The PDK used here is ASAP7 with modified .lib files: the timing, capacitance and power values were changed, while the .lef, .gds and wire RC files are unchanged. All results below are for the modified .lib, and differ from what the original PDK gives.

--- src/rtl/plab4_net_arb_pkg.sv ---
// plab4_net_arb_pkg: shared constants and helpers for the input-control arbiter.
package plab4_net_arb_pkg;
    localparam int TERM = 0;
    localparam int CW = 1;
    localparam int CCW = 2;
    localparam int SLOT_NBITS = 8;
    function automatic int dom_nbits(input int n);
        return (n > 1) ? $clog2(n) : 1;
    endfunction
endpackage

--- src/rtl/plab4_net_route_compute.sv ---
// plab4_net_route_compute: per-domain route request from head-flit destination.
module plab4_net_route_compute
    import plab4_net_arb_pkg::*;
#(
    parameter int p_router_id = 0,
    parameter int p_num_routers = 8,
    parameter int p_num_ports = 3,
    parameter logic [p_num_ports-1:0] p_default_reqs = p_num_ports'(1),
    parameter int c_dest_nbits = $clog2(p_num_routers)
)(
    input  logic [c_dest_nbits-1:0] dest,
    input  logic                    val,
    output logic [p_num_ports-1:0]  reqs
);
    logic [c_dest_nbits:0] cw_dist;
    always_comb begin
        cw_dist = (dest >= c_dest_nbits'(p_router_id))
            ? {1'b0, dest} - (c_dest_nbits+1)'(p_router_id)
            : {1'b0, dest} + (c_dest_nbits+1)'(p_num_routers - p_router_id);
        // Equal distance both ways resolves clockwise.
        reqs = !val ? '0
             : (dest == c_dest_nbits'(p_router_id)) ? p_default_reqs
             : (2 * int'(cw_dist) <= p_num_routers) ? p_num_ports'(1) << CW
             : p_num_ports'(1) << CCW;
    end
endmodule

--- src/rtl/plab4_net_router_input_ctrl_arb_rr.sv ---
// plab4_net_router_input_ctrl_arb_rr: round-robin (or strict TDM when
// PLAB4_NET_ARB_TDM_EN is defined) selection among per-domain input buffers.
module plab4_net_router_input_ctrl_arb_rr
    import plab4_net_arb_pkg::*;
#(
    parameter int p_router_id = 0,
    parameter int p_num_routers = 8,
    parameter int p_num_domains = 2,
    parameter int p_num_ports = 3,
    parameter logic [p_num_ports-1:0] p_default_reqs = p_num_ports'(1),
    parameter int p_slot_cycles = 4,
    parameter int c_dest_nbits = $clog2(p_num_routers),
    parameter int c_dom_nbits = dom_nbits(p_num_domains)
)(
    input  logic                                  clk,
    input  logic                                  reset,
    input  logic [p_num_domains*c_dest_nbits-1:0] dest,
    input  logic [p_num_domains-1:0]              in_val,
    output logic [p_num_domains-1:0]              in_rdy,
    output logic [p_num_ports-1:0]                reqs,
    input  logic [p_num_ports-1:0]                grants,
    output logic [c_dom_nbits-1:0]                domain
);
    logic [p_num_ports-1:0] r [p_num_domains];
    logic [p_num_domains-1:0] pending;
    logic [c_dom_nbits-1:0] eff;
    logic xfer;

    genvar d;
    generate
        for (d = 0; d < p_num_domains; d++) begin : g_route
            plab4_net_route_compute #(
                .p_router_id    (p_router_id),
                .p_num_routers  (p_num_routers),
                .p_num_ports    (p_num_ports),
                .p_default_reqs (p_default_reqs),
                .c_dest_nbits   (c_dest_nbits)
            ) u_route (
                .dest (dest[d*c_dest_nbits +: c_dest_nbits]),
                .val  (in_val[d]),
                .reqs (r[d])
            );
            assign pending[d] = |r[d];
        end
    endgenerate

    assign xfer = |(r[eff] & grants);

    always_comb begin
        reqs = reset ? '0 : r[eff];
        domain = reset ? '0 : eff;
        in_rdy = '0;
        in_rdy[eff] = xfer & !reset;
    end

`ifdef PLAB4_NET_ARB_TDM_EN
    logic [SLOT_NBITS-1:0] slot_cnt;
    logic [c_dom_nbits-1:0] owner;

    assign eff = owner;

    always_ff @(posedge clk or posedge reset)
        if (reset) begin
            slot_cnt <= '0;
            owner <= '0;
        end else if (slot_cnt == SLOT_NBITS'(p_slot_cycles - 1)) begin
            slot_cnt <= '0;
            owner <= (owner == c_dom_nbits'(p_num_domains - 1)) ? '0 : owner + 1'b1;
        end else
            slot_cnt <= slot_cnt + 1'b1;
`else
    logic [c_dom_nbits-1:0] ptr, sel, pick;
    logic lock;

    // Scan downward so the nearest pending domain at or after ptr wins.
    always_comb begin
        pick = ptr;
        for (int i = p_num_domains - 1; i >= 0; i--)
            if (pending[c_dom_nbits'((int'(ptr) + i) % p_num_domains)])
                pick = c_dom_nbits'((int'(ptr) + i) % p_num_domains);
    end

    assign eff = lock ? sel : pick;

    // An issued but ungranted request holds the selection until granted or withdrawn.
    always_ff @(posedge clk or posedge reset)
        if (reset) begin
            ptr <= '0;
            sel <= '0;
            lock <= 1'b0;
        end else begin
            lock <= !xfer && pending[eff];
            if (xfer)
                ptr <= (eff == c_dom_nbits'(p_num_domains - 1)) ? '0 : eff + 1'b1;
            if (!xfer && pending[eff])
                sel <= eff;
        end
`endif
endmodule

--- config.mk ---
export PLATFORM = asap7
export DESIGN_NAME = plab4_net_router_input_ctrl_arb_rr
export DESIGN_NICKNAME = d
export VERILOG_FILES = /design/src/rtl/plab4_net_arb_pkg.sv /design/src/rtl/plab4_net_route_compute.sv /design/src/rtl/plab4_net_router_input_ctrl_arb_rr.sv
export SDC_FILE = /design/constraint.sdc
export NUM_CORES = 1
export LEC_CHECK = 0
export ABC_AREA = 1
export BC_NLDM_LIB_FILES = /design/modified/asap7sc7p5t_AO_RVT_FF_nldm_211120.lib /design/modified/asap7sc7p5t_INVBUF_RVT_FF_nldm_220122.lib /design/modified/asap7sc7p5t_OA_RVT_FF_nldm_211120.lib /design/modified/asap7sc7p5t_SIMPLE_RVT_FF_nldm_211120.lib /design/modified/asap7sc7p5t_SEQ_RVT_FF_nldm_220123.lib
export BUFFER_PORTS_ARGS = -buffer_cell BUFx2_ASAP7_75t_R
export CAP_MARGIN = 10
export CORE_AREA = 1 1 5.6 5.8
export CORNER = BC
export CTS_CLUSTER_DIAMETER = 50
export DETAILED_ROUTE_END_ITERATION = 10
export DIE_AREA = 0 0 6.6 6.8
export PLACE_DENSITY = 0.69
export SYNTH_ARGS = -nofsm -noshare
export SYNTH_HDL_FRONTEND = slang
export SYNTH_SLANG_ARGS = --single-unit
--- constraint.sdc ---
# times in ps, capacitances in fF
create_clock -name clk -period 260 [get_ports clk]
set_input_delay 13 -clock clk [delete_from_list [all_inputs] [get_ports clk]]
set_output_delay 13 -clock clk [all_outputs]
set_load 10 [all_outputs]
--- asap7_excerpts/config.mk ---
# Excerpt of asap7/config.mk
# A value set with ?= is a default, which the design's own settings replace.
export DONT_USE_CELLS          = *x1p*_ASAP7* *xp*_ASAP7*
export DONT_USE_CELLS          += SDF* ICG*
export IO_PLACER_H             ?= M4
export IO_PLACER_V             ?= M5
export PLACE_DENSITY ?= 0.60
export MIN_ROUTING_LAYER       ?= M2
export MIN_CLK_ROUTING_LAYER   ?= M4
export MAX_ROUTING_LAYER       ?= M7
--- asap7_excerpts/tech.lef ---
# Excerpt of asap7/lef/asap7_tech_1x_201209.lef
LAYER M1
  TYPE ROUTING ;
  DIRECTION VERTICAL ;
  PITCH 0.036 ;
  WIDTH 0.018 ;
END M1
LAYER M2
  TYPE ROUTING ;
  DIRECTION HORIZONTAL ;
  WIDTH 0.018 ;
  PITCH 0.045 0.036 ;
END M2
LAYER M3
  TYPE ROUTING ;
  DIRECTION VERTICAL ;
  PITCH 0.036 ;
  WIDTH 0.018 ;
END M3
LAYER M4
  TYPE ROUTING ;
  DIRECTION HORIZONTAL ;
  PITCH 0.048 ;
  WIDTH 0.024 ;
END M4
LAYER M5
  TYPE ROUTING ;
  DIRECTION VERTICAL ;
  PITCH 0.048 ;
  WIDTH 0.024 ;
END M5
LAYER M6
  TYPE ROUTING ;
  DIRECTION HORIZONTAL ;
  PITCH 0.064 ;
  WIDTH 0.032 ;
END M6
LAYER M7
  TYPE ROUTING ;
  DIRECTION VERTICAL ;
  PITCH 0.064 ;
  WIDTH 0.032 ;
  TYPE ROUTING ;
  DIRECTION VERTICAL ;
END M7
# Excerpt of asap7/lef/asap7sc7p5t_28_R_1x_220121a.lef
SITE asap7sc7p5t
  CLASS CORE ;
  SIZE 0.054 BY 0.270 ;
END asap7sc7p5t
--- asap7_excerpts/setRC.tcl ---
# Excerpt of asap7/setRC.tcl
# kohm/um and fF/um, for estimates until the routed wires are extracted.
set_layer_rc -layer M2 -resistance 4.62311E-02 -capacitance 1.84542E-01
set_layer_rc -layer M3 -resistance 3.63251E-02 -capacitance 1.53955E-01
set_layer_rc -layer M4 -resistance 2.03083E-02 -capacitance 1.89434E-01
set_layer_rc -layer M5 -resistance 1.93005E-02 -capacitance 1.71593E-01
set_layer_rc -layer M6 -resistance 1.18619E-02 -capacitance 1.76146E-01
set_layer_rc -layer M7 -resistance 1.25311E-02 -capacitance 1.47030E-01
set_wire_rc -signal -resistance 3.23151E-02 -capacitance 1.73323E-01
set_wire_rc -clock -resistance 5.13971E-02 -capacitance 1.44549E-01
--- asap7_excerpts/modified/cells.lib ---
/* modified .lib: these are not the original PDK's values */
/* An excerpt, not the whole library; the values are the modified ones that the flow read. Cells:
   for some kinds of gate, the type with the most instances after synthesis of the first run. Some
   cells of the worst setup path after synthesis of the first run are included. Delay tables are
   given for some arcs of that path, cut to the rows and columns near its slews and loads. Further
   tables are examples, with their first few index points only. Units and nominal conditions, the
   same in each file, are given once. Everything else is left out. */
/* /design/modified/asap7sc7p5t_AO_RVT_FF_nldm_211120.lib (modified) */
library (asap7sc7p5t_AO_RVT_FF_nldm_211120) {
  delay_model : table_lookup;
  capacitive_load_unit (1,ff);
  leakage_power_unit : "1pW";
  time_unit : "1ps";
  voltage_unit : "1V";
  input_threshold_pct_fall : 50;
  input_threshold_pct_rise : 50;
  nom_voltage : 0.77;
  output_threshold_pct_fall : 50;
  output_threshold_pct_rise : 50;
  slew_lower_threshold_pct_fall : 10;
  slew_lower_threshold_pct_rise : 10;
  slew_upper_threshold_pct_fall : 90;
  slew_upper_threshold_pct_rise : 90;
  lu_table_template (delay_template_7x7_x1) {
    variable_1 : input_net_transition;
    variable_2 : total_output_net_capacitance;
  }
  cell (AOI21x1_ASAP7_75t_R) {
    area : 0.11664;
    leakage_power () {
      value : 71.9054;
    }
    pin (Y) {
      direction : output;
      function : "(!A1 * !B) + (!A2 * !B)";
      timing () {
        related_pin : "A1";
        timing_sense : negative_unate;
        timing_type : combinational;
        cell_fall (delay_template_7x7_x1) {
          index_1 ("20, 40, 80");
          index_2 ("1.44, 2.88");
          values ( \
            "19.3842, 25.1336", \
            "24.4606, 32.0629", \
            "30.8006, 40.5213" \
          );
        }
      }
    }
    pin (A1) {
      direction : input;
      capacitance : 1.01663;
      rise_capacitance : 1.00309;
      fall_capacitance : 1.01663;
    }
    pin (A2) {
      direction : input;
      capacitance : 0.893611;
      rise_capacitance : 0.892849;
      fall_capacitance : 0.893611;
    }
    pin (B) {
      direction : input;
      capacitance : 1.01813;
      rise_capacitance : 1.01813;
      fall_capacitance : 1.01609;
    }
  }
}
/* /design/modified/asap7sc7p5t_INVBUF_RVT_FF_nldm_220122.lib (modified) */
library (asap7sc7p5t_INVBUF_RVT_FF_nldm_211120) {
  lu_table_template (delay_template_7x7_x1) {
    variable_1 : input_net_transition;
    variable_2 : total_output_net_capacitance;
  }
  cell (INVx1_ASAP7_75t_R) {
    area : 0.04374;
    leakage_power () {
      value : 60.0138;
    }
    pin (Y) {
      direction : output;
      function : "!A";
    }
    pin (A) {
      direction : input;
      capacitance : 0.779436;
      rise_capacitance : 0.779393;
      fall_capacitance : 0.779436;
    }
  }
  cell (INVx2_ASAP7_75t_R) {
    area : 0.05832;
    pin (Y) {
      direction : output;
      function : "!A";
      timing () {
        related_pin : "A";
        timing_sense : negative_unate;
        timing_type : combinational;
        cell_fall (delay_template_7x7_x1) {
          index_1 ("10, 20, 40");
          index_2 ("5.76, 11.52");
          values ( \
            "15.6192, 25.0519", \
            "19.8114, 29.4144", \
            "25.727, 37.7783" \
          );
        }
      }
    }
    pin (A) {
      direction : input;
      capacitance : 1.50531;
      rise_capacitance : 1.50422;
      fall_capacitance : 1.50531;
    }
  }
}
/* /design/modified/asap7sc7p5t_OA_RVT_FF_nldm_211120.lib (modified) */
library (asap7sc7p5t_OA_RVT_FF_nldm_211120) {
  lu_table_template (delay_template_7x7_x1) {
    variable_1 : input_net_transition;
    variable_2 : total_output_net_capacitance;
  }
  power_lut_template (power_template_7x7_x1) {
    variable_1 : input_transition_time;
    variable_2 : total_output_net_capacitance;
  }
  cell (OAI21x1_ASAP7_75t_R) {
    area : 0.11664;
    leakage_power () {
      value : 107.142;
    }
    pin (Y) {
      direction : output;
      function : "(!A1 * !A2) + (!B)";
      timing () {
        related_pin : "A1";
        timing_sense : negative_unate;
        timing_type : combinational;
        cell_rise (delay_template_7x7_x1) {
          index_1 ("5, 10");
          index_2 ("0.72, 1.44, 2.88");
          values ( \
            "9.68261, 12.1159, 16.8237", \
            "11.5945, 13.9896, 18.7118" \
          );
        }
      }
      internal_power () {
        related_pin : "B";
        when : "(!A1 * A2)";
        rise_power (power_template_7x7_x1) {
          index_1 ("5, 10");
          index_2 ("0.72, 1.44, 2.88");
          values ( \
            "0.457298, 0.46614, 0.478438", \
            "0.446704, 0.45204, 0.463314" \
          );
        }
      }
    }
    pin (A1) {
      direction : input;
      capacitance : 1.26399;
      rise_capacitance : 1.26399;
      fall_capacitance : 1.24942;
    }
    pin (A2) {
      direction : input;
      capacitance : 1.1005;
      rise_capacitance : 1.09916;
      fall_capacitance : 1.1005;
    }
    pin (B) {
      direction : input;
      capacitance : 1.40647;
      rise_capacitance : 1.40584;
      fall_capacitance : 1.40647;
    }
  }
}
/* /design/modified/asap7sc7p5t_SIMPLE_RVT_FF_nldm_211120.lib (modified) */
library (asap7sc7p5t_SIMPLE_RVT_FF_nldm_250407) {
  lu_table_template (delay_template_7x7) {
    variable_1 : input_net_transition;
    variable_2 : total_output_net_capacitance;
  }
  power_lut_template (power_template_7x7) {
    variable_1 : input_transition_time;
    variable_2 : total_output_net_capacitance;
  }
  cell (AND3x1_ASAP7_75t_R) {
    area : 0.08748;
    cell_leakage_power : 79.9581;
    leakage_power () {
      value : 79.9581;
    }
    pin (Y) {
      direction : output;
      function : "(A * B * C)";
      timing () {
        related_pin : "A";
        timing_sense : positive_unate;
        timing_type : combinational;
        cell_rise (delay_template_7x7) {
          index_1 ("5, 10, 20");
          index_2 ("0.72, 1.44, 2.88");
          values ( \
            "16.9965, 19.7588, 24.4757", \
            "18.3515, 21.0985, 25.808", \
            "21.0374, 23.7988, 28.5232" \
          );
        }
      }
    }
    pin (A) {
      direction : input;
      capacitance : 0.620656;
      rise_capacitance : 0.619801;
      fall_capacitance : 0.620656;
    }
    pin (B) {
      direction : input;
      capacitance : 0.581825;
      rise_capacitance : 0.581825;
      fall_capacitance : 0.571212;
    }
    pin (C) {
      direction : input;
      capacitance : 0.613146;
      rise_capacitance : 0.613146;
      fall_capacitance : 0.601804;
    }
  }
  cell (NAND2x1_ASAP7_75t_R) {
    area : 0.08748;
    cell_leakage_power : 116.836;
    leakage_power () {
      value : 116.836;
    }
    pin (Y) {
      direction : output;
      function : "(!A) + (!B)";
      timing () {
        related_pin : "A";
        timing_sense : negative_unate;
        timing_type : combinational;
        cell_fall (delay_template_7x7) {
          index_1 ("10, 20");
          index_2 ("1.44, 2.88");
          values ( \
            "9.25694, 12.6176", \
            "10.794, 14.6299" \
          );
        }
      }
      internal_power () {
        related_pin : "B";
        rise_power (power_template_7x7) {
          index_1 ("5, 10, 20");
          index_2 ("0.72, 1.44, 2.88");
          values ( \
            "0.416977, 0.455891, 0.491496", \
            "0.380308, 0.414069, 0.453339", \
            "0.367344, 0.387541, 0.414638" \
          );
        }
      }
    }
    pin (A) {
      direction : input;
      capacitance : 0.873974;
      rise_capacitance : 0.873974;
      fall_capacitance : 0.846701;
    }
    pin (B) {
      direction : input;
      capacitance : 0.875246;
      rise_capacitance : 0.873941;
      fall_capacitance : 0.875246;
    }
  }
  cell (NAND3x2_ASAP7_75t_R) {
    area : 0.2916;
    pin (Y) {
      direction : output;
      function : "(!A) + (!B) + (!C)";
      timing () {
        related_pin : "A";
        timing_sense : negative_unate;
        timing_type : combinational;
        cell_fall (delay_template_7x7) {
          index_1 ("10, 20");
          index_2 ("5.76, 11.52, 23.04");
          values ( \
            "12.9886, 19.5403, 32.4994", \
            "15.9455, 22.8323, 35.828" \
          );
        }
      }
    }
    pin (A) {
      direction : input;
      capacitance : 2.34179;
      rise_capacitance : 2.33358;
      fall_capacitance : 2.34179;
    }
    pin (B) {
      direction : input;
      capacitance : 2.28496;
      rise_capacitance : 2.28496;
      fall_capacitance : 2.21225;
    }
    pin (C) {
      direction : input;
      capacitance : 2.12001;
      rise_capacitance : 2.12001;
      fall_capacitance : 2.04122;
    }
  }
  cell (NOR2x2_ASAP7_75t_R) {
    area : 0.1458;
    cell_leakage_power : 119.273;
    leakage_power () {
      value : 119.273;
    }
    pin (Y) {
      direction : output;
      function : "(!A * !B)";
      timing () {
        related_pin : "A";
        timing_sense : negative_unate;
        timing_type : combinational;
        cell_rise (delay_template_7x7) {
          index_1 ("5, 10, 20");
          index_2 ("1.44, 2.88, 5.76");
          values ( \
            "12.0886, 15.5015, 22.1655", \
            "14.2158, 17.7474, 24.452", \
            "16.9626, 21.1871, 28.6278" \
          );
        }
      }
    }
    pin (A) {
      direction : input;
      capacitance : 2.34022;
      rise_capacitance : 2.26305;
      fall_capacitance : 2.34022;
    }
    pin (B) {
      direction : input;
      capacitance : 2.4715;
      rise_capacitance : 2.4715;
      fall_capacitance : 2.46682;
    }
  }
  cell (TIEHIx1_ASAP7_75t_R) {
    area : 0.04374;
    cell_leakage_power : 1.53943;
    leakage_power () {
      value : 1.53943;
    }
    pin (H) {
      direction : output;
      function : "1";
    }
  }
  cell (XOR2x2_ASAP7_75t_R) {
    area : 0.16038;
    cell_leakage_power : 143.525;
    leakage_power () {
      value : 143.525;
    }
    pin (Y) {
      direction : output;
      function : "(A * !B) + (!A * B)";
      timing () {
        related_pin : "A";
        timing_sense : non_unate;
        timing_type : combinational;
        cell_rise (delay_template_7x7) {
          index_1 ("5, 10, 20");
          index_2 ("1.44, 2.88");
          values ( \
            "27.9304, 31.0563", \
            "29.7045, 32.8354", \
            "32.7901, 35.9236" \
          );
        }
      }
    }
    pin (A) {
      direction : input;
      capacitance : 0.776744;
      rise_capacitance : 0.716601;
      fall_capacitance : 0.776744;
    }
    pin (B) {
      direction : input;
      capacitance : 0.843757;
      rise_capacitance : 0.843757;
      fall_capacitance : 0.838656;
    }
  }
}
/* /design/modified/asap7sc7p5t_SEQ_RVT_FF_nldm_220123.lib (modified) */
library (asap7sc7p5t_SEQ_RVT_FF_nldm_220123) {
  lu_table_template (delay_template_7x7) {
    variable_1 : input_net_transition;
    variable_2 : total_output_net_capacitance;
  }
  power_lut_template (passive_power_template_7x1) {
    variable_1 : input_transition_time;
  }
  cell (DFFASRHQNx1_ASAP7_75t_R) {
    area : 0.37908;
    leakage_power () {
      value : 286.006;
    }
    pin (QN) {
      direction : output;
      function : "IQN";
      timing () {
        related_pin : "CLK";
        timing_sense : non_unate;
        timing_type : rising_edge;
        cell_fall (delay_template_7x7) {
          index_1 ("5, 10, 20");
          index_2 ("1.44, 2.88, 5.76");
          values ( \
            "49.3377, 57.0431, 68.7957", \
            "51.213, 58.9193, 70.6684", \
            "54.6242, 62.3409, 74.0906" \
          );
        }
      }
    }
    pin (CLK) {
      direction : input;
      capacitance : 0.52831;
      rise_capacitance : 0.52831;
      fall_capacitance : 0.528106;
      internal_power () {
        when : "(!D * !RESETN * !SETN * !QN)";
        rise_power (passive_power_template_7x1) {
          index_1 ("5, 10");
          values ( \
            "0.37464, 0.369219" \
          );
        }
      }
    }
    pin (D) {
      direction : input;
      capacitance : 0.6546;
      rise_capacitance : 0.6546;
      fall_capacitance : 0.651537;
    }
    pin (RESETN) {
      direction : input;
      capacitance : 0.843054;
      rise_capacitance : 0.843054;
      fall_capacitance : 0.840318;
    }
    pin (SETN) {
      direction : input;
      capacitance : 1.22268;
      rise_capacitance : 1.22022;
      fall_capacitance : 1.22268;
    }
    ff (IQN,IQNN) {
      clear : "!SETN";
      clocked_on : "CLK";
      next_state : "!D";
      preset : "!RESETN";
    }
  }
}
(results with the modified .lib)
Word-level counts from Yosys, hierarchy flattened
Index checks and enable logic that the tools add are counted.
- register bits after elaboration: 3
- output and inout bits: 6
- word-level logic and storage cells: 48
- add/sub/neg operators: 2
- $lt $le $gt $ge: 7
- mux-type cells: 23
- bitwise gates (word level): 4
- reduce and logical (&&, ||, !) cells: 9
- operator list (operator ; count):
    2-to-1 mux 3 bit ; 10
    2-to-1 mux 1 bit ; 12
    OR reduction 3 bit ; 3
    <= comparator 4 bit, second input constant ; 2
    logical NOT 3 bit ; 2
    less-than comparator 1 x 3 -> 1 bit, second input constant ; 2
    AND 3 bit ; 1
    adder 1 bit, second input constant ; 2
    AND 2 bit ; 1
    >= comparator 2 bit, second input constant ; 1
    logical AND 1 bit ; 2
    logical NOT 1 bit ; 2
    less-than comparator 1 x 2 -> 1 bit, second input constant ; 1
    inverter 1 -> 2 bit ; 1
    AND 1 bit ; 1
    demux 1 bit (select 1 bit) ; 1
    >= comparator 1 bit, second input constant ; 1

Depth between registers and ports, before layout
Gate-level depths: netlist of the first run.
- depth after elaboration: 18
- gate-level depth with buffers: 10
- depth with buffers taken out: 10

By module
From an unflattened synthesis of the first run, not the netlist that was laid out.
- cells, all modules: 67
- area, all modules: 7.727 sq um
- modules (own cells, without submodules) (module ; times used ; cells an instance ; area an instance (sq um)):
    plab4_net_router_input_ctrl_arb_rr ; 1 ; 49 ; 6.036
    plab4_net_route_compute ; 2 ; 9 ; 0.846

Least setup slack after synthesis of the first run
No wires, ideal clock.
- kind: flip-flop to output port
- from: reg lock
- to: out in_rdy[0]
- data arrival time: 222.6 ps
- data required time: 247.0 ps
- slack: 24.4 ps
- cell stages (with the launch flop): 9
- path buffers: 0
- cells stage by stage: DFFASRHQNx1 -> NAND2x1 -> AOI21x1 -> NAND2x1 -> NAND2x1 -> NAND2x2 -> NAND3x2 -> NAND3x1 -> INVx2
- cells in the longest elaborated chain, start to end: 9
- elaborated cells between the ends (all ways): 14
- classes of those cells: order compare (2); mux (6); bitwise (4); reduce/logical (2)
- RTL lines (item ; line ; source):
    start, declared ; plab4_net_router_input_ctrl_arb_rr.sv:73 ; logic lock;
    start signal, assigned ; plab4_net_router_input_ctrl_arb_rr.sv:92 ; lock <= !xfer && pending[eff];
    2-to-1 mux 1 bit (*) ; plab4_net_router_input_ctrl_arb_rr.sv:83 ; assign eff = lock ? sel : pick;
    inverter 1 -> 2 bit (implied by the code) ; plab4_net_router_input_ctrl_arb_rr.sv:47 ; assign xfer = |(r[eff] & grants);
    2-to-1 mux 3 bit (implied by the code) (3 in a row) ; plab4_net_router_input_ctrl_arb_rr.sv:47 ;
    AND 3 bit ; plab4_net_router_input_ctrl_arb_rr.sv:47 ;
    OR reduction 3 bit ; plab4_net_router_input_ctrl_arb_rr.sv:47 ;
    AND 1 bit ; plab4_net_router_input_ctrl_arb_rr.sv:53 ; in_rdy[eff] = xfer & !reset;
    AND 2 bit (no source line) (*) ; - ;
    end, declared ; plab4_net_router_input_ctrl_arb_rr.sv:19 ; output logic [p_num_domains-1:0] in_rdy,
Every way passes the cells marked *; elsewhere a longest branch is shown, timed or not. The select of a mux whose other input is x is not followed.

Worst setup path after layout of the first run
Same ends and word-level chain as after synthesis.

Use of the excerpt's cells after synthesis of the first run
- instances and area (cell type ; count ; total area (sq um)):
    NAND2x1 ; 14 ; 1.225
    INVx1 ; 11 ; 0.481
    OAI21x1 ; 6 ; 0.700
    INVx2 ; 5 ; 0.292
    DFFASRHQNx1 ; 3 ; 1.137
    AND3x1 ; 3 ; 0.262
    XOR2x2 ; 2 ; 0.321
    NAND3x2 ; 1 ; 0.292
    NOR2x2 ; 1 ; 0.146
    AOI21x1 ; 1 ; 0.117
    TIEHIx1 ; 1 ; 0.044
    types not in the excerpt (5) ; 14 ; 1.881
    all cells ; 62 ; 6.896

Cell delays on the worst setup path before layout of the first run
No wires, ideal clock.
- kind: flip-flop to output port
- launch clock arrival: 0.0 ps
- arc by arc (cell type ; pins ; edge in and out ; input slew (ps) ; fanout ; load (fF) ; arc delay (ps)):
    DFFASRHQNx1 ; CLK to QN ; rise to fall ; 0.0 ; 3 ; 3.93 ; 59.4
    NAND2x1 ; A to Y ; fall to rise ; 38.8 ; 4 ; 3.10 ; 28.4
    AOI21x1 ; A1 to Y ; rise to fall ; 33.7 ; 2 ; 2.06 ; 25.9
    NAND2x1 ; A to Y ; fall to rise ; 32.5 ; 1 ; 0.87 ; 17.5
    NAND2x1 ; A to Y ; rise to fall ; 18.5 ; 2 ; 2.33 ; 12.9
    NAND2x2 ; B to Y ; fall to rise ; 16.4 ; 1 ; 2.33 ; 12.4
    NAND3x2 ; A to Y ; rise to fall ; 14.0 ; 7 ; 9.07 ; 18.0
    NAND3x1 ; A to Y ; fall to rise ; 31.3 ; 1 ; 1.50 ; 18.7
    INVx2 ; A to Y ; rise to fall ; 26.4 ; 1 ; 10.00 ; 29.4
- data arrival time: 222.6 ps
- data required time: 247.0 ps
- slack: 24.4 ps

(results with the modified .lib)
==> reports/results.ini, run 1 <==
[sta]
tightest_slew_ps=61.9
relSlewSlack=0.807
drv_slew=0
fin_setup_tns_ps=-0.289
clock_skew_ps=1.09
period_share=1.00
holdWs_ps=7.91
period_needed_ps=260
max_freq_ghz=3.84
hold_viol=0
fin_ws_ps=-0.289
setup_viol=1
rsz0062_at_grt=yes

[synthesis]
synth-seq-cells=3
yosys_warnings=1
synth_area_um2=6.90
ys_seq_area_frac=0.165
synth.distinct_cells=16
synth-compound-area-share=0.118
synth_comb_area_leader=simple AND/OR/NAND/NOR gates
synthAdderAreaFrac=0
synth_top_area_share=0.178
yosys.area_share.simple=0.541
yosys.area.top_type=NAND2x1
synthCells=62
synth_area_per_cell_um2=0.111
synthXorXnorAreaFrac=0.0465
synth_area_leaders=NAND2x1, DFFASRHQNx1, NAND3x1, OAI21x1, NAND2x2

[global_route]
grt_pass1_vias=553
grt_max_degree=9
grt_pass1_wl_um=208
grt_overflow=0
track_usage=0.0375

[cts]
clkTransAtPathRegs_ps=8
h-tree-depth=1
clock_path_buffers=2
cts_root_buf=BUFx2
cts_buffers=3
clock_sinks=3
cts_tree=done
clk_latency_ps=28

[critical_path]
crit_fanout=4
critPathLaunchType=flip-flop
worst-setup-path-type=reg2out
worstPathCellList=INVx3, NAND2x2, AND3x4, NAND2x1, NAND2x1, NAND2x2, NAND3x2, NAND3x1, INVx2, BUFx6f
arrival_ps=247
cpPeakStageDelay_ps=65
startpoint=lock$_DFF_PP0_
end_kind=primary output
cp.required_ps=247
r2r_start=lock$_DFF_PP0_
r2r_cells=12
slowest_stage=DFFASRHQNx1

[detailed_routing]
via_count=556
wire_per_inst_um=0.953
wl_m2_um=39
routed_wl_um=121
first_pass_iters=1
post_drt_via_cell_ratio=4.38
drtIter0Drc=0
m3_length_um=61
postRouteAntennaNets=0
wl_m4_um=10
drc=0

[worst_hold_path]
hold_class=in2async

[floorplanning]
design.die.area_um2=44.9
initial_utilization=0.331
coreArea_um2=20.8
pin_count=19
rows=17
fp.dieW_um=6.60
fp.dieH_um=6.80

[cells_and_area]
drive_above_1_share=0.516
diodes=0
layout_commonest_cell=BUFx2
utilization=0.511
final_nets=107
area_delta_synth_final_pct=54.1
layout_common_cells=BUFx2, NAND2x1, INVx1

[pwr]
leakage_nw=10.2
vdd.ir_drop.worst_mv=12.6
power_density_nw_per_um2=31500

[placement]
io_buffers=18
dp_hpwl_um=109
finalWeightedCongestion=0.457
pre_cts_ws_ps=13.5

[status]
status=complete, but fails checks
violations=setup timing

[job]
drv_cap=0

-- worst max-delay path: cells and delay by family (launching register included) --
family	cells	cell delay, ps
AND/OR/NAND/NOR	7	106
buffers and inverters	3	45
flip-flops	1	65
-- Yosys cell counts (all sizes together) --
library cell / n
NOR2: 2
OAI21: 6
INV: 17
AND3: 3
NAND3: 7
AND2: 2
XOR2: 2
DFFASRHQN: 3
NAND2: 18
AOI21: 1
TIEHI: 1
-- logic make-up after synthesis --
logic type,Yosys count
XOR/XNOR,2
AO/OA/AOI/OAI,7
flip-flops,3
buffers and inverters,17
other,1
AND/OR/NAND/NOR,32
-- layout make-up --
cell class	count	area, µm²
Timing Repair Buffer	25	2.11
Inverter	17	0.846
Multi-Input combinational cell	41	5.10
Fill cell	122	10.2
Clock buffer	4	0.306
Sequential cell	3	1.14
Tap cell	34	0.991
Tie cell	3	0.131
-- what timing repair did --
item,4_1_cts,5_1_grt
cloned,0,0
hold buffers,1,0
setup buffers,3,2
pin swaps,3,4
setup endpoints to repair,2,2
hold endpoints to repair,3,0
resized for setup,7,3
-- layer usage --
layer,up-vias,global-route usage,part of all wire
M7,-,0,0
M6,0,0,0
M5,0,0.0251,0.074
M4,9,0.0153,0.083
M3,21,0.0794,0.50
M2,284,0.0640,0.32
M1,242,-,-
-- where the power goes --
| part | total [mW] | switching, mW | leakage [nW] | internal, mW |
|---|---|---|---|---|
| Clock | 0.0312 | 0.00810 | 0.370 | 0.0231 |
| Sequential | 0.0458 | 0.0120 | 0.515 | 0.0338 |
| Combinational | 0.257 | 0.137 | 9.33 | 0.120 |
| Total | 0.334 | 0.157 | 10.2 | 0.177 |
-- worst paths after layout --
| path | end | slack [ps] |
|---|---|---|
| setup / recovery | in_rdy[0] | -0.3 |
| min in group clk | sel$_DFFE_PP0P_ | 28 |
| hold / removal | sel$_DFFE_PP0P_ | 8 |
| hold reg to reg | ptr$_DFFE_PP0P_ | 57 |
| max in group asynchronous | lock$_DFF_PP0_ | 237 |
| setup reg to reg | sel$_DFFE_PP0P_ | 8 |
-- flip-flops by register name (all words and copies together) (netlist names) --
name / count
ptr: 1
sel: 1
lock: 1
-- metrics by stage --
step | power (mW) | std cells | instance area [µm²]
floorplan | 0.227 | 64 | 6.98
global placement | 0.262 | 117 | 9.43
detailed placement | 0.264 | 117 | 9.43
CTS | 0.322 | 125 | 10.3
global route | 0.345 | 127 | 10.6
finish | 0.334 | 127 | 10.6
No activity file was read; power rests on OpenSTA's default activity.
==> run 2: changes to the inputs <==
--- a/config.mk
+++ b/config.mk
@@ -9,12 +9,14 @@
 export BC_NLDM_LIB_FILES = /design/modified/asap7sc7p5t_AO_RVT_FF_nldm_211120.lib /design/modified/asap7sc7p5t_INVBUF_RVT_FF_nldm_220122.lib /design/modified/asap7sc7p5t_OA_RVT_FF_nldm_211120.lib /design/modified/asap7sc7p5t_SIMPLE_RVT_FF_nldm_211120.lib /design/modified/asap7sc7p5t_SEQ_RVT_FF_nldm_220123.lib
 export BUFFER_PORTS_ARGS = -buffer_cell BUFx2_ASAP7_75t_R
 export CAP_MARGIN = 10
-export CORE_AREA = 1 1 5.6 5.8
+export CELL_PAD_IN_SITES_DETAIL_PLACEMENT = 2
+export CELL_PAD_IN_SITES_GLOBAL_PLACEMENT = 2
+export CORE_AREA = 1 1 6.1 6.3
 export CORNER = BC
 export CTS_CLUSTER_DIAMETER = 50
 export DETAILED_ROUTE_END_ITERATION = 10
-export DIE_AREA = 0 0 6.6 6.8
-export PLACE_DENSITY = 0.69
+export DIE_AREA = 0 0 7.1 7.3
+export PLACE_DENSITY = 0.86
 export SYNTH_ARGS = -nofsm -noshare
 export SYNTH_HDL_FRONTEND = slang
 export SYNTH_SLANG_ARGS = --single-unit
(results with the modified .lib)
==> run 2 against run 1 <==
Effect of this change:
- the run now ends clean
- combinational power increased by 4%
- critical endpoint unchanged
- global-route usage increased by 0.54 points
- clock skew decreased by 0.15 ps
- cell area increased by 2.3%
- worst hold slack improved by 0.72 ps
- sequential share of layout area decreased by 0.24 points
- die area increased by 15%
- total power increased by 2.0%
- first-iteration DRC count increased by 4
- highest routed layer unchanged
- final cell count increased by 4.7%
- routed wire length increased by 29%
==> reports/results.ini, run 2 (synthesis gave the netlist of run 1 again) <==
[cells_and_area]
num-fill-cells=186  ; was 122
diodes=0  ; unchanged
final_nets=109  ; was 107
layoutNonFillerInstCount=133  ; was 127
area_delta_synth_final_pct=57.7  ; was 54.1%
layout_commonest_cell=BUFx2  ; unchanged
multi_input_area_um2=5.10  ; unchanged
fin_area_um2=10.9  ; was 10.6 µm²
layout_common_cells=BUFx2, NAND2x1, INVx1  ; unchanged
reg_top3=lock: 1 flops, ptr: 1 flops, sel: 1 flops  ; unchanged
regArea_um2=1.14  ; unchanged
drive_above_1_share=0.537  ; was 0.516

[status]
status=finished clean  ; was complete, but fails checks

[sta]
drv_slew=0  ; unchanged
fin_setup_tns_ps=0  ; was -0.289 ps
relSlewSlack=0.795  ; was 0.807
period_share=0.972  ; was 1.00
max_freq_ghz=3.96  ; was 3.84 GHz
clock_skew_ps=0.936  ; was 1.09 ps
hold_viol=0  ; unchanged
tightest_slew_ps=65.7  ; was 61.9 ps
setup_viol=0  ; was 1
period_needed_ps=253  ; was 260 ps
rsz0062_at_grt=yes  ; unchanged
fin_ws_ps=7.24  ; was -0.289 ps

[placement]
dp_hpwl_um=132  ; was 109 µm
post_dp_cell_area_um2=9.49  ; was 9.43 µm²
place_inst=121  ; was 117
io_buffers=18  ; unchanged
finalWeightedCongestion=0.461  ; was 0.457
pre_cts_ws_ps=6.29  ; was 13.5 ps

[detailed_routing]
wire_per_inst_um=1.17  ; was 0.953 µm
routed_wl_um=156  ; was 121 µm
postRouteAntennaNets=0  ; unchanged
drtIter0Drc=4  ; was 0
via_count=587  ; was 556
first_pass_iters=2  ; was 1
post_drt_via_cell_ratio=4.41  ; was 4.38
drc=0  ; unchanged

[pwr]
vdd.ir_drop.worst_mv=12.2  ; was 12.6 mV
leakage_nw=10.6  ; was 10.2 nW
power_density_nw_per_um2=31400  ; was 31,500 nW/µm²
total_power_uw=341  ; was 334 µW

[cts]
cts_buffers=3  ; unchanged
clock_sinks=3  ; unchanged
clk_latency_ps=28  ; about the same
h-tree-depth=1  ; unchanged
clkTransAtPathRegs_ps=8  ; about the same
cts_tree=done  ; unchanged
cts_root_buf=BUFx2  ; unchanged
clock_path_buffers=2  ; unchanged

[critical_path]
startpoint=lock$_DFF_PP0_  ; unchanged
cp.required_ps=247  ; about the same
crit_fanout=4  ; unchanged
arrival_ps=240  ; was 247 ps
r2r_start=lock$_DFF_PP0_  ; unchanged
end_kind=primary output  ; unchanged
worst-setup-path-type=reg2out  ; unchanged
critPathLaunchType=flip-flop  ; unchanged

[job]
drv_cap=0  ; unchanged

[floorplanning]
coreArea_um2=25.8  ; was 20.8 µm²
rows=19  ; was 17
pin_count=19  ; unchanged
fp.dieW_um=7.10  ; was 6.60 µm
initial_utilization=0.268  ; was 0.331
fp.dieH_um=7.30  ; was 6.80 µm
design.die.area_um2=51.8  ; was 44.9 µm²

[global_route]
grt_max_degree=9  ; unchanged
grt_overflow=0  ; unchanged
grt_pass1_vias=656  ; was 553
grt_pass1_wl_um=263  ; was 208 µm
track_usage=0.0429  ; was 0.0375

[worst_hold_path]
hold_class=in2async  ; unchanged

==> run 2: path summary, 6_finish.rpt <==
kind                                    to  slack (ps)  cells past startpoint
setup / recovery                 in_rdy[0]           7                     11
hold / removal              lock$_DFF_PP0_           9                      3
setup reg to reg           sel$_DFFE_PP0P_          23                     11
hold reg to reg            sel$_DFFE_PP0P_          70                      3
max in group asynchronous  ptr$_DFFE_PP0P_         237                      3
min in group clk           sel$_DFFE_PP0P_          27                      4
==> run 2: through the flow <==
stage | util | hold WS [ps]
after detailed placement | 0.368 | 24.6
after floorplan | - | 5.95
final | 0.422 | 8.63
after CTS | 0.411 | 8.51
after global placement | 0.368 | 24.2
after global routing | 0.422 | 9.58
==> run 2: per-layer routing <==
layer,vias to the layer above,wire [µm],GRT usage
M1,246,-,-
M2,300,45,0.0612
M4,17,11,0.0211
M3,24,88,0.101
M6,0,0,0
M7,-,0,0
M5,0,11,0.0248
==> run 2: what timing repair did <==
action / 4_1_cts / 5_1_grt
resized for setup: 10 / 1
pin swaps: 2 / 3
endpoints found under the setup margin: 2 / 2
hold buffers: 1 / 0
hold endpoints to repair: 3 / 0
setup buffers: 4 / 3
==> run 2: cell type report <==
| class | instances | area share |
|---|---|---|
| Timing Repair Buffer | 27 | 0.205 |
| Multi-Input combinational cell | 41 | 0.469 |
| Inverter | 17 | 0.0791 |
| Clock buffer | 4 | 0.0282 |
| Tie cell | 3 | 0.0121 |
| Tap cell | 38 | 0.102 |
| Sequential cell | 3 | 0.105 |
==> run 2: critical path, cell delays in order (launching register included) <==
cell         delay, ps
DFFASRHQNx1         46
BUFx3               21
INVx3               10
NAND2x2             15
AND3x4              27
NAND2x1              8
NAND2x1             14
NAND2x2             11
NAND3x2             14
NAND3x1             12
INVx2               11
BUFx6f              19
==> run 2: where the power goes <==
part | switching [mW] | internal, mW
Combinational | 0.146 | 0.122
Clock | 0.00859 | 0.0231
Sequential | 0.00761 | 0.0338
==> run 3: changes to the inputs <==
--- a/config.mk
+++ b/config.mk
@@ -9,14 +9,12 @@
 export BC_NLDM_LIB_FILES = /design/modified/asap7sc7p5t_AO_RVT_FF_nldm_211120.lib /design/modified/asap7sc7p5t_INVBUF_RVT_FF_nldm_220122.lib /design/modified/asap7sc7p5t_OA_RVT_FF_nldm_211120.lib /design/modified/asap7sc7p5t_SIMPLE_RVT_FF_nldm_211120.lib /design/modified/asap7sc7p5t_SEQ_RVT_FF_nldm_220123.lib
 export BUFFER_PORTS_ARGS = -buffer_cell BUFx2_ASAP7_75t_R
 export CAP_MARGIN = 10
-export CELL_PAD_IN_SITES_DETAIL_PLACEMENT = 2
-export CELL_PAD_IN_SITES_GLOBAL_PLACEMENT = 2
-export CORE_AREA = 1 1 6.1 6.3
+export CORE_AREA = 1 1 5.6 5.8
 export CORNER = BC
 export CTS_CLUSTER_DIAMETER = 50
 export DETAILED_ROUTE_END_ITERATION = 10
-export DIE_AREA = 0 0 7.1 7.3
-export PLACE_DENSITY = 0.86
+export DIE_AREA = 0 0 6.6 6.8
+export PLACE_DENSITY = 0.63
 export SYNTH_ARGS = -nofsm -noshare
 export SYNTH_HDL_FRONTEND = slang
 export SYNTH_SLANG_ARGS = --single-unit
(results with the modified .lib)
==> run 3 against run 2 <==
Effect of this change:
- combinational power about the same
- cell area increased by 0.13%
- largest power group unchanged
- clock power decreased by 2%
- global-route usage decreased by 0.31 points
- critical path type unchanged
- largest cell class unchanged
- routed wire length decreased by 16%
- count of clock-buffer cells in the layout unchanged
- register-to-register slack got worse by 3 ps
- die area decreased by 13%
- critical path depth decreased by 1
==> reports/results.ini, run 3 (synthesis gave the netlist of run 1 again) <==
[detailed_routing]
postRouteAntennaNets=0  ; unchanged
via_count=552  ; was 587
post_drt_via_cell_ratio=4.25  ; was 4.41
wire_per_inst_um=1.01  ; was 1.17 µm
routed_wl_um=131  ; was 156 µm
drc=0  ; unchanged
first_pass_iters=2  ; unchanged
drtIter0Drc=2  ; was 4

[placement]
place_inst=117  ; was 121
dp_hpwl_um=112  ; was 132 µm
finalWeightedCongestion=0.457  ; was 0.461
io_buffers=18  ; unchanged
post_dp_cell_area_um2=9.37  ; was 9.49 µm²
pre_cts_ws_ps=12.7  ; was 6.29 ps

[sta]
max_freq_ghz=3.90  ; was 3.96 GHz
tightest_slew_ps=62.4  ; was 65.7 ps
clock_skew_ps=0.749  ; was 0.936 ps
setup_viol=0  ; unchanged
relSlewSlack=0.805  ; was 0.795
period_needed_ps=256  ; was 253 ps
period_share=0.986  ; was 0.972
holdWs_ps=8.00  ; was 8.63 ps
drv_slew=0  ; unchanged
rsz0062_at_grt=yes  ; unchanged
fin_ws_ps=3.75  ; was 7.24 ps
fin_setup_tns_ps=0  ; unchanged
hold_viol=0  ; unchanged

[critical_path]
r2r_cells=9  ; was 11
crit_fanout=4  ; unchanged
arrival_ps=243  ; was 240 ps
critPathLaunchType=flip-flop  ; unchanged
end_kind=primary output  ; unchanged
reg2reg_slack_ps=20  ; was 23 ps
worst-setup-path-type=reg2out  ; unchanged
rr_endpoint=ptr$_DFFE_PP0P_  ; was sel$_DFFE_PP0P_
r2r_start=lock$_DFF_PP0_  ; unchanged
cp.required_ps=247  ; about the same

[pwr]
power_density_nw_per_um2=31500  ; was 31,400 nW/µm²
leakage_nw=10.7  ; was 10.6 nW
vdd.ir_drop.worst_mv=10.0  ; was 12.2 mV
total_power_uw=343  ; was 341 µW

[floorplanning]
rows=17  ; was 19
coreArea_um2=20.8  ; was 25.8 µm²
fp.dieW_um=6.60  ; was 7.10 µm
fp.dieH_um=6.80  ; was 7.30 µm
design.die.area_um2=44.9  ; was 51.8 µm²
initial_utilization=0.331  ; was 0.268
pin_count=19  ; unchanged

[cells_and_area]
fin_area_um2=10.9  ; about the same
layout_commonest_cell=BUFx2  ; unchanged
diodes=0  ; unchanged
layoutNonFillerInstCount=130  ; was 133
drive_above_1_share=0.542  ; was 0.537
layout_common_cells=BUFx2, INVx1, NAND2x1  ; was BUFx2, NAND2x1, INVx1
final_nets=110  ; was 109
reg_top3=lock: 1 flops, ptr: 1 flops, sel: 1 flops  ; unchanged
area_delta_synth_final_pct=57.9  ; was 57.7%
utilization=0.523  ; was 0.422

[global_route]
grt_overflow=0  ; unchanged
grt_max_degree=9  ; unchanged
grt_pass1_vias=572  ; was 656
grt_pass1_wl_um=220  ; was 263 µm
track_usage=0.0398  ; was 0.0429

[cts]
clock_sinks=3  ; unchanged
clk_latency_ps=28  ; about the same
clock_path_buffers=2  ; unchanged
clkTransAtPathRegs_ps=8  ; about the same
h-tree-depth=1  ; unchanged
cts_buffers=3  ; unchanged
cts_tree=done  ; unchanged
cts_root_buf=BUFx2  ; unchanged

[status]
status=finished clean  ; unchanged

[job]
drv_cap=0  ; unchanged

[worst_hold_path]
hold_class=in2async  ; unchanged

==> run 3: critical path, stage by stage (launching register included) <==
cell and delay (ps):
DFFASRHQNx1 65, INVx3 18, NAND2x2 14, AOI21x1 23, NAND2x1 11, NAND2x1 16
NAND2x2 11, NAND3x2 14, NAND3x1 12, INVx2 11, BUFx6f 19
==> run 3: worst max path at each step <==
stage                              start         to  slack, ps  cells after the start
after detailed placement  lock$_DFF_PP0_  in_rdy[0]         13                     10
after floorplan           lock$_DFF_PP0_  in_rdy[0]         24                      8
final                     lock$_DFF_PP0_  in_rdy[0]          4                     10
after global placement    lock$_DFF_PP0_  in_rdy[0]         14                     10
after CTS                 lock$_DFF_PP0_  in_rdy[0]       -0.6                     10
after global routing      lock$_DFF_PP0_  in_rdy[0]         -8                     10
==> run 3: layout make-up <==
cell class                 count  area (µm²)
clock buffer                   4       0.306
tie                            3       0.131
multi-input combinational     41        5.16
timing repair buffer          28        2.32
tap                           34       0.991
sequential                     3        1.14
fill                         125        9.93
inverter                      17       0.846
==> run 3: where the power goes <==
group / leakage (nW) / switching [mW] / total [mW] / internal (mW)
clock network: 0.370 / 0.00809 / 0.0312 / 0.0231
logic: 9.79 / 0.140 / 0.266 / 0.126
registers: 0.515 / 0.0120 / 0.0458 / 0.0338
total: 10.7 / 0.160 / 0.343 / 0.183
==> run 3: metal layers <==
layer | vias to the layer above | routed length, µm | GRT usage
M3 | 26 | 62 | 0.0801
M5 | 0 | 9 | 0.0201
M1 | 248 | - | -
M4 | 7 | 13 | 0.0257
M7 | - | 0 | 0
M6 | 0 | 0 | 0
M2 | 271 | 46 | 0.0698
==> run 3: repair_timing <==
action | 4_1_cts | 5_1_grt
endpoints found under the hold margin | 3 | 0
setup endpoints to repair | 2 | 2
hold buffers | 1 | 0
pin swaps | 2 | 9
setup buffers | 3 | 5
resized for setup | 10 | 1
